**src/rtl/operation5_pkg.sv**
```systemverilog
// Shared constants and types for the operation-5 shifter datapath.
package operation5_pkg;
    localparam int DATA_W  = 6;
    localparam int DIGIT_W = 4;

    typedef logic [DIGIT_W-1:0] digit_t;

    localparam logic DIR_LEFT  = 1'b0;
    localparam logic DIR_RIGHT = 1'b1;
endpackage

```
**src/rtl/barrel_shift6.sv**
```systemverilog
// Combinational 6-bit logical barrel shifter, stages of 1, 2 and 4, zero fill.
module barrel_shift6
    import operation5_pkg::*;
(
    input  logic [DATA_W-1:0] data,
    input  logic [2:0]        amt,
    input  logic              dir,
    output logic [DATA_W-1:0] result
);
    logic [DATA_W-1:0] s1, s2;

    // Amounts of 6 and 7 push every bit out through the zero fill.
    always_comb begin
        s1 = data;
        if (amt[0]) s1 = (dir == DIR_RIGHT) ? (data >> 1) : (data << 1);
        s2 = s1;
        if (amt[1]) s2 = (dir == DIR_RIGHT) ? (s1 >> 2) : (s1 << 2);
        result = s2;
        if (amt[2]) result = (dir == DIR_RIGHT) ? (s2 >> 4) : (s2 << 4);
    end
endmodule

```
**src/rtl/operation5_shifter.sv**
```systemverilog
// Registered 6-bit logical shifter; each result bit is presented as a 4-bit digit code.
module operation5_shifter
    import operation5_pkg::*;
#(
    parameter int DATA_W  = 6,
    parameter int DIGIT_W = 4
) (
    input  logic               clk,
    input  logic               rst_n,
    input  logic               direction,
    input  logic [DATA_W-1:0]  X,
    input  logic [2:0]         shamt,
    output logic [DIGIT_W-1:0] d1,
    output logic [DIGIT_W-1:0] d2,
    output logic [DIGIT_W-1:0] d3,
    output logic [DIGIT_W-1:0] d4,
    output logic [DIGIT_W-1:0] d5,
    output logic [DIGIT_W-1:0] d6
);
    logic [DATA_W-1:0]  r;
    logic [DIGIT_W-1:0] dig_q [DATA_W];

    barrel_shift6 u_shift (
        .data   (X),
        .amt    (shamt),
        .dir    (direction),
        .result (r)
    );

    // dig_q[i] holds the digit for result bit i; all digits load on the same edge.
    always_ff @(posedge clk) begin
        for (int i = 0; i < DATA_W; i++) begin
            if (!rst_n) dig_q[i] <= '0;
            else        dig_q[i] <= {{(DIGIT_W-1){1'b0}}, r[i]};
        end
    end

    assign d1 = dig_q[5];
    assign d2 = dig_q[4];
    assign d3 = dig_q[3];
    assign d4 = dig_q[2];
    assign d5 = dig_q[1];
    assign d6 = dig_q[0];
endmodule

```
**config.mk**
```make
export PLATFORM = ihp-sg13g2
export DESIGN_NAME = operation5_shifter
export DESIGN_NICKNAME = d
export VERILOG_FILES = /design/src/rtl/operation5_pkg.sv /design/src/rtl/barrel_shift6.sv /design/src/rtl/operation5_shifter.sv
export SDC_FILE = /design/constraint.sdc
export NUM_CORES = 1
export LEC_CHECK = 0
export BUFFER_PORTS_ARGS = -buffer_cell sg13g2_buf_2
export CORE_AREA = 20 20 83 86
export CTS_CLUSTER_DIAMETER = 50
export CTS_CLUSTER_SIZE = 4
export DETAILED_ROUTE_END_ITERATION = 16
export DIE_AREA = 0 0 103 106
export SETUP_SLACK_MARGIN = 0.02
export SYNTH_ARGS = -nofsm -noshare
export SYNTH_HDL_FRONTEND = slang
export SYNTH_HIERARCHICAL = 1
export SYNTH_SLANG_ARGS = --single-unit
```
**constraint.sdc**
```tcl
create_clock -name clk -period 1.05 [get_ports clk]
set_input_delay 0.2625 -clock clk [delete_from_list [all_inputs] [get_ports clk]]
set_output_delay 0.2625 -clock clk [all_outputs]
set_load 0.02 [all_outputs]
```
# Word level (Yosys, flattened, before mapping)
# Memories as Yosys holds them, arrays and structs flattened.
# Cells that the tools add are included.
[op_classes] mux=14 bitwise_logic=6
[ops] cell="2-to-1 mux 6 bit" count=6
[ops] cell="2-to-1 mux 1 bit" count=8
[ops] cell="bitwise OR 1 bit" count=6
[totals] ramBits=6 in_bits=12 wordCells=21 n_memories=1 register_bits=0
[mem_list] name="dig_q" words=6 width=1 rd=6 rd_ports_with_merged_regs=0 write_ports=6 line="operation5_shifter.sv:21" source="logic [DIGIT_W-1:0] dig_q [DATA_W];"

# Logic depth before layout (Yosys ltp)
# Gate-level depths: netlist (run 1).
[logic_depth] word_depth=7 depth_mapped=6 mapped_depth_nobuf=5

# By module
# Netlist (run 1), hierarchy kept.
[by_module_without_submodules] mod="barrel_shift6" area_per_inst_um2=616.8 seq_area_each_um2=0.0 n_inst=1 cells_each=56
[by_module_without_submodules] mod="operation5_shifter" area_per_inst_um2=493.5 seq_area_each_um2=293.9 n_inst=1 cells_each=32

# Worst setup path before layout (run 1)
# OpenSTA, ideal clock, no wires.
[synth_path] path_kind="input -> register" from="input port X[0]" to="memory dig_q[1][0] (netlist bit)" setup_slack_ns=0.182 path_stages=5 required_time_ns=0.934 arrival_ns=0.752 cell_sequence="nor2b_1 > nor2b_1 > mux4_1 > nor2_1 > and2_1"
[synth_rtl] item="from (decl)" line="operation5_shifter.sv:11" source="input logic [DATA_W-1:0] X,"
[synth_rtl] item="to (decl)" line="operation5_shifter.sv:21"

==> results of run 1 <==
## power by group
group	internal (mW)	total (mW)	switching (mW)
Clock	0.0560	0.104	0.0483
Sequential	0.323	0.325	0.00140
Combinational	0.0678	0.159	0.0916
Total	0.447	0.588	0.141
## final cells by class
class,instances,area [um^2]
Fill cell,258,2422
Multi-Input combinational cell,56,582.4
Sequential cell,6,293.9
Timing Repair Buffer,25,263.1
Tie cell,24,174.2
Clock buffer,3,27.22
Inverter,2,10.89
## kinds of logic (layout without fill, tap and decap cells)
group / Yosys count / in the layout
AND/OR/NAND/NOR: 38 / 38
buffers and inverters: 24 / 30
AO/OA/AOI/OAI: 16 / 16
flip-flops: 6 / 6
other: 2 / 24
multiplexers: 2 / 2
## path summary, 6_finish.rpt
path,end,slack [ns],from
worst min-delay path,dig_q[2][1],0.30,rst_n
worst max-delay path,dig_q[2][1],0.16,direction
## synthesized netlist by cell type, types with 2 or more instances
master	number	area (um^2)
buf_1	19	137.9
and2_1	8	72.58
nand2_1	7	50.80
dfrbpq_1	6	293.9
nand2b_1	6	54.43
nor2_1	6	43.55
nor2b_1	5	45.36
o21ai_1	5	45.36
a21o_1	4	50.80
a21oi_1	4	36.29
buf_8	3	70.76
a22oi_1	2	21.70
inv_1	2	10.89
mux4_1	2	76.20
nand3_1	2	18.14
or4_1	2	29.03
## metal layers
metal   wire length [um]  GRT usage (%)  up-vias
Metal5                 0              0        -
Metal4                13              0        0
Metal3              1293          5.925        2
Metal2              1065          6.943      237
Metal1                 -              -      313
## per-stage QoR
stage          hold slack (ns)  power (mW)  util (%)  cells
2_1_floorplan           0.3490      0.4502         -    110
3_3_place_gp            0.4523      0.4816     35.10    113
3_5_place_dp            0.4529      0.4838     35.10    113
4_1_cts                 0.3003      0.5864     35.82    116
5_1_grt                 0.2974      0.6191     35.82    116
6_report                0.2995      0.5885     35.82    116
## worst max-delay path: cells and delay by family
family	cells	cell delay, ns
AOI/OAI and AO/OA	3	0.27
buffers and inverters	2	0.19
and+or+nand+nor	2	0.21
==> impl_metrics.yaml, run 1 <==
die:
  rows: 16
  core_area_um2: 3774
  io_pins: 36
  die_w_um: 103
  die_area_um2: 10920
  die_h_um: 106
  start_util_pct: 29.42
  tap_cells: 0
power:
  leakagePower_nw: 155.9
  vdd_ir_drop_max_v: 0.001111
  cellPowerDensity_nw_per_um2: 435.3
critical_path:
  cp_slowest_cell: "a21o_1"
  start_kind: "input pin"
  cp_cell_sequence: "buf_2, buf_2, nand2b_1, a21o_1, a21o_1, o21ai_1, and2_1"
  critPathMaxFanout: 6
  crit_path_end_kind: "flip-flop"
  cp_data_arrival_time_ns: 0.92
  critical_path_required_ns: 1.08
  worstSetupPathType: "input pin to flip-flop"
  max_stage_delay_ns: 0.12
clock_tree:
  htree_levels: 1
  clkTransAtPathRegs_ns: 0.04
  hold_buffers: 0
  cts_root_buffer: "buf_2"
  numCtsBuffers: 3
  ctsLongestPathBuffers: 2
  cts_tree: "done"
  cts_sinks: 6
  post-cts-setup-buffer-count: 0
  cts_resized: 0
grt:
  grt_pass1_wl_um: 3736
  grt.total_usage_pct: 3.189
  antenna_found_initial: 0
  grt_max_degree: 9
  globalRouteOverflowTotal: 0
  grt_pass1_vias: 630
finish:
  stdcell_area_um2: 1352
  largest_reg_flops: 6
  top_regs: "dig_q: 6 flops"
  final_cell_mix: "buf_2 (21), tielo (18), and2_1 (8)"
  syn_to_final_growth_pct: 21.73
  largest_register: "dig_q"
  diodes: 0
  drive_gt1_share_pct: 21.55
  final_nets: 130
  final_common_cell: "buf_2"
placed_design:
  gp_congestion: 0.5738
  portBuffers: 17
  dp_slack_ns: 0.01282
  hpwl_um: 2087
  dpl_cell_area_um2: 1325
synthesis:
  synth-simple-area-share_pct: 30.39
  synth_comb_area_leader: "simple AND/OR/NAND/NOR gates"
  yosysSeqAreaShare_pct: 26.47
  avgSynthCellArea_um2: 12.62
  ys_types: 21
  synth_xor_area_share_pct: 0
  ys.warnings.count: 4
  synth-compound-area-share_pct: 15.19
  ys_ff_latch: 6
  netlist_area_um2: 1110
  ys_dominant_reg_cell: "dfrbpq_1"
  synth.area.mux_share_pct: 6.863
  synthCells: 88
timing:
  slew_headroom_pct: 93.57
  fin_crit_sh_pct: 84.88
  setup_slack_ns: 0.1588
  setup_viol: 0
  rsz0062_at_grt: "false"
  fin_tns_setup_ns: 0
  drv_fanout: 0
  max_freq_mhz: 1122
  tightest_slew_ns: 0.1612
  final-max-slew-violation-count: 0
  finalHoldViolations: 0
  min_period_ns: 0.8912
drt:
  drc_errors: 0
  vias: 552
  drt_first_pass_iters: 4
  wl_um: 2372
  wl_per_cell_um: 20.45
  drt-initial-drc-count: 30
  ant_nets: 0
  via_per_inst: 4.759
run_status:
  status: "finished, final reports clean"
min_path:
  hold_path_depth: 2
  hold_path.class: "input pin to flip-flop"
flow_run:
  cap_viol_max_count: 0
(Power assumes the default switching activity.)
==> run 2, diff against run 1 <==
clock period = 0.85 ns   (was 1.05 ns; I/O delays follow)
==> run 2 against run 1 <==
Compared with the run above: routed wire length rose by 7.8%; total power rose by 29%; via count rose by 9.6%; largest cell class unchanged; critical path type unchanged; combinational power rose by 43%.
==> impl_metrics.yaml, run 2 (synthesized netlist as in run 1, its figures left out) <==
clock_tree:
  hold_buffers: 0
  ctsLongestPathBuffers: 2
  clkTransAtPathRegs_ns: 0.04
  cts_root_buffer: "buf_2"
  post-cts-setup-buffer-count: 0
  numCtsBuffers: 3
  htree_levels: 1
  cts_sinks: 6
  cts_tree: "done"
timing:
  max_freq_mhz: 1256
  final-max-slew-violation-count: 0
  setup_viol: 0
  min_period_ns: 0.7959
  slew_headroom_pct: 93.90
  rsz0062_at_grt: "false"
  finalHoldViolations: 0
  setup_slack_ns: 0.05407
  drv_fanout: 0
  tightest_slew_ns: 0.1529
  whs_ns: 0.2464
  fin_crit_sh_pct: 93.64
critical_path:
  critPathMaxFanout: 2
  startpoint: "X[1]"
  worstSetupPathType: "input pin to flip-flop"
  start_kind: "input pin"
  cp_slowest_cell: "mux4_1"
  cp_num_buf_inv: 1
  critical_path_required_ns: 0.88
  cpLargestDelayFamily: "simple AND/OR/NAND/NOR gates"
  cp_data_arrival_time_ns: 0.82
  cp_cell_sequence: "buf_2, nor2b_1, a21o_1, mux4_1, nor2b_1, and2_1"
  cpMostUsedCell: "nor2b_1"
  crit_path_end_kind: "flip-flop"
  max_stage_delay_ns: 0.15
grt:
  grt_max_degree: 9
  grt_pass1_wl_um: 4046
  antenna_found_initial: 0
  grt.total_usage_pct: 3.400
  globalRouteOverflowTotal: 0
  grt_pass1_vias: 665
placed_design:
  portBuffers: 17
  hpwl_um: 2209
  gp_congestion: 0.5756
  dp_slack_ns: -0.1416
die:
  tap_cells: 0
  io_pins: 36
  rows: 16
  die_h_um: 106
  start_util_pct: 29.42
  core_area_um2: 3774
  die_w_um: 103
  die_area_um2: 10920
power:
  pwr-share-comb_pct: 30.0
  power_mw: 0.7569
  leakagePower_nw: 146.4
  net-switching-power_mw: 0.1830
  sw_frac_of_total_pct: 24.18
  clkPwrFrac_pct: 17.1
  seqPwrFrac_pct: 53.0
  cellPowerDensity_nw_per_um2: 501.4
  p_int_mw: 0.5737
  vdd_ir_drop_max_v: 0.0007921
flow_run:
  cap_viol_max_count: 0
min_path:
  hold_path.class: "input pin to flip-flop"
  worstHoldStart: "rst_n"
finish:
  fillers: 265
  largest_register: "dig_q"
  diodes: 0
  final_common_cell: "buf_2"
  final_cell_mix: "buf_2 (21), tielo (18), buf_1 (14)"
  multi_input_area_um2: 596.9
  largest_reg_flops: 6
  top_regs: "dig_q: 6 flops"
  drive_gt1_share_pct: 24.81
  final_core_util_pct: 40.00
  syn_to_final_growth_pct: 35.95
  seq_area_um2: 293.9
  final_nets: 143
drt:
  wl_per_cell_um: 19.81
  ant_nets: 0
  via_per_inst: 4.690
  drt-initial-drc-count: 64
  drt_first_pass_iters: 4
  vias: 605
  wl_um: 2556
  drc_errors: 0
run_status:
  status: "finished, final reports clean"
## run 2: cell types whose count changed in the layout (fill, tap and decap cells not counted), sizes merged
cell	delta
buf	+13
## run 2: cell type report
type / instances / share of cell area (%)
Tie cell: 24 / 11.54
Inverter: 2 / 0.7212
Multi-Input combinational cell: 56 / 39.54
Sequential cell: 6 / 19.47
Clock buffer: 3 / 1.803
Timing Repair Buffer: 38 / 26.92
## run 2: metrics by stage
stage | cell area, um^2 | instances | setup TNS (ns)
floorplan | 1270 | 110 | 0
global placement | 1424 | 126 | -0.5607
detailed placement | 1424 | 126 | -0.6592
CTS | 1471 | 129 | 0
global route | 1510 | 129 | 0
finish | 1510 | 129 | 0
## run 2: per-layer routing
| layer | part of all wire [%] | vias to the layer above | GRT usage (%) | wire, um |
|---|---|---|---|---|
| Metal5 | 0 | - | 0 | 0 |
| Metal4 | 1.3 | 0 | 0 | 32 |
| Metal3 | 53 | 7 | 6.254 | 1358 |
| Metal2 | 46 | 257 | 7.494 | 1166 |
| Metal1 | - | 341 | - | - |
## run 2: path summary, 6_finish.rpt
| check | endpoint | slack [ns] | cells after the start |
|---|---|---|---|
| max | dig_q[1][1] | 0.05 | 6 |
| min | dig_q[0][1] | 0.25 | 2 |
## run 2: power groups by stage
stage,clock (mW),combinational (mW),sequential [mW]
final,0.129,0.227,0.401
after global routing,0.147,0.249,0.401
after CTS,0.133,0.212,0.401
after detailed placement,0,0.208,0.405
after global placement,0,0.206,0.405
after floorplan,0,0.142,0.414
## run 2: what timing repair did
action,in CTS,in global routing
pin swaps,1,1
resized for setup,2,6
endpoints found under the setup margin,1,5
==> run 3, diff against run 2 <==
REMOVE_ABC_BUFFERS = 1   (was unset)
==> run 3 against run 2 <==
Compared with the run above: via count is 0.17% lower; final cell count did not move; largest power group unchanged; count of clock-buffer cells in the layout stayed put; die area is the same; highest routed layer is now Metal5; critical path type unchanged; non-clock buffer count unchanged.
==> impl_metrics.yaml, run 3 (synthesized netlist as in run 1, its figures left out) <==
drt:
  drt-initial-drc-count: 49
  drc_errors: 0
  via_per_inst: 4.682
  vias: 604
  wl_um: 2657
  wl_per_cell_um: 20.60
  ant_nets: 0
  drt_first_pass_iters: 4
die:
  die_w_um: 103
  core_area_um2: 3774
  die_area_um2: 10920
  start_util_pct: 29.42
  rows: 16
  io_pins: 36
  tap_cells: 0
  die_h_um: 106
clock_tree:
  clkTransAtPathRegs_ns: 0.04
  numCtsBuffers: 3
  cts_root_buffer: "buf_2"
  cts_sinks: 6
  htree_levels: 1
  hold_buffers: 0
  post-cts-setup-buffer-count: 0
  cts_tree: "done"
  ctsLongestPathBuffers: 2
finish:
  final_cell_mix: "buf_2 (20), tielo (18), buf_1 (16)"
  largest_reg_flops: 6
  final_core_util_pct: 40.24
  diodes: 0
  final_common_cell: "buf_2"
  drive_gt1_share_pct: 21.71
  fillers: 248
  largest_register: "dig_q"
  syn_to_final_growth_pct: 36.76
  final_nets: 143
  top_regs: "dig_q: 6 flops"
min_path:
  hold_path_depth: 2
  hold_path.class: "input pin to flip-flop"
  hold_path_end: "dig_q[2][0]"
  worstHoldStart: "rst_n"
critical_path:
  worstSetupPathType: "input pin to flip-flop"
  critical_path_required_ns: 0.88
  start_kind: "input pin"
  crit_path_end_kind: "flip-flop"
  cp_data_arrival_time_ns: 0.82
  critPathMaxFanout: 2
grt:
  grt.total_usage_pct: 3.574
  grt_pass1_vias: 668
  grt_max_degree: 9
  antenna_found_initial: 0
  grt_pass1_wl_um: 4111
  globalRouteOverflowTotal: 0
power:
  vdd_ir_drop_max_v: 0.0009592
  cellPowerDensity_nw_per_um2: 501.0
  leakagePower_nw: 148.2
timing:
  min_period_ns: 0.7894
  slew_headroom_pct: 94.20
  fin_crit_sh_pct: 92.87
  tightest_slew_ns: 0.1454
  max_freq_mhz: 1267
  finalHoldViolations: 0
  final-max-slew-violation-count: 0
  drv_fanout: 0
  setup_viol: 0
  rsz0062_at_grt: "true"
  setup_slack_ns: 0.06060
run_status:
  status: "finished, final reports clean"
placed_design:
  gp_congestion: 0.5964
  portBuffers: 17
  hpwl_um: 2272
  dp_slack_ns: -0.1716
flow_run:
  cap_viol_max_count: 0
[run 3: cell count changes in the layout (fill, tap and decap cells not counted)]
cell	change
nor2b_2	+1
nor2b_1	-1
nor2_2	-1
buf_2	-1
nor2_1	+1
buf_16	+2
buf_4	+1
nand2_2	-2
nand2_1	+2
buf_1	+2
buf_8	-4
[run 3: through the flow]
stage | hold slack, ns | instance area, um^2 | TNS (ns) | std cells | power [mW]
2_1_floorplan | 0.2990 | 1061 | 0 | 88 | 0.5145
3_3_place_gp | 0.4041 | 1403 | -0.6778 | 126 | 0.6042
3_5_place_dp | 0.4029 | 1403 | -0.8795 | 126 | 0.6072
4_1_cts | 0.2496 | 1439 | 0 | 129 | 0.7377
5_1_grt | 0.2486 | 1519 | 0 | 129 | 0.7926
6_report | 0.2487 | 1519 | 0 | 129 | 0.7608
[run 3: cell type report]
class / count / area [um^2] / area share (%)
Clock buffer: 3 / 27.22 / 1.792
Inverter: 2 / 10.89 / 0.7168
Multi-Input combinational cell: 56 / 589.7 / 38.83
Sequential cell: 6 / 293.9 / 19.35
Tie cell: 24 / 174.2 / 11.47
Timing Repair Buffer: 38 / 422.8 / 27.84
[run 3: how the worst max path moves through the flow]
stage                   start           to  slack [ns]
floorplan                X[0]  dig_q[1][0]        0.03
global placement    direction  dig_q[2][1]       -0.13
detailed placement  direction  dig_q[1][1]       -0.17
CTS                  shamt[0]  dig_q[0][1]        0.02
global route        direction  dig_q[1][1]       0.005
finish                   X[1]  dig_q[1][1]        0.06
[run 3: worst max-delay path: stages]
cell	delay [ns]
buf_2	0.06
nor2b_1	0.12
a21o_1	0.10
mux4_1	0.15
nor2b_2	0.10
and2_1	0.08
[run 3: metal layers]
metal	vias to the layer above	track usage (%)	wire length, um
Metal1	339	-	-
Metal2	251	8.276	1190
Metal3	12	6.287	1400
Metal4	2	0	45
Metal5	-	0	21
[run 3: timing repair]
item / 4_1_cts / 5_1_grt
resized for setup: 2 / 8
endpoints found under the setup margin: 4 / 5
pin swaps: 1 / 2
[run 3: power breakdown]
group,total [mW],internal (mW),switching (mW)
combinational,0.230,0.108,0.122
clock,0.130,0.0691,0.0604
sequential,0.401,0.399,0.00176
total,0.761,0.577,0.184
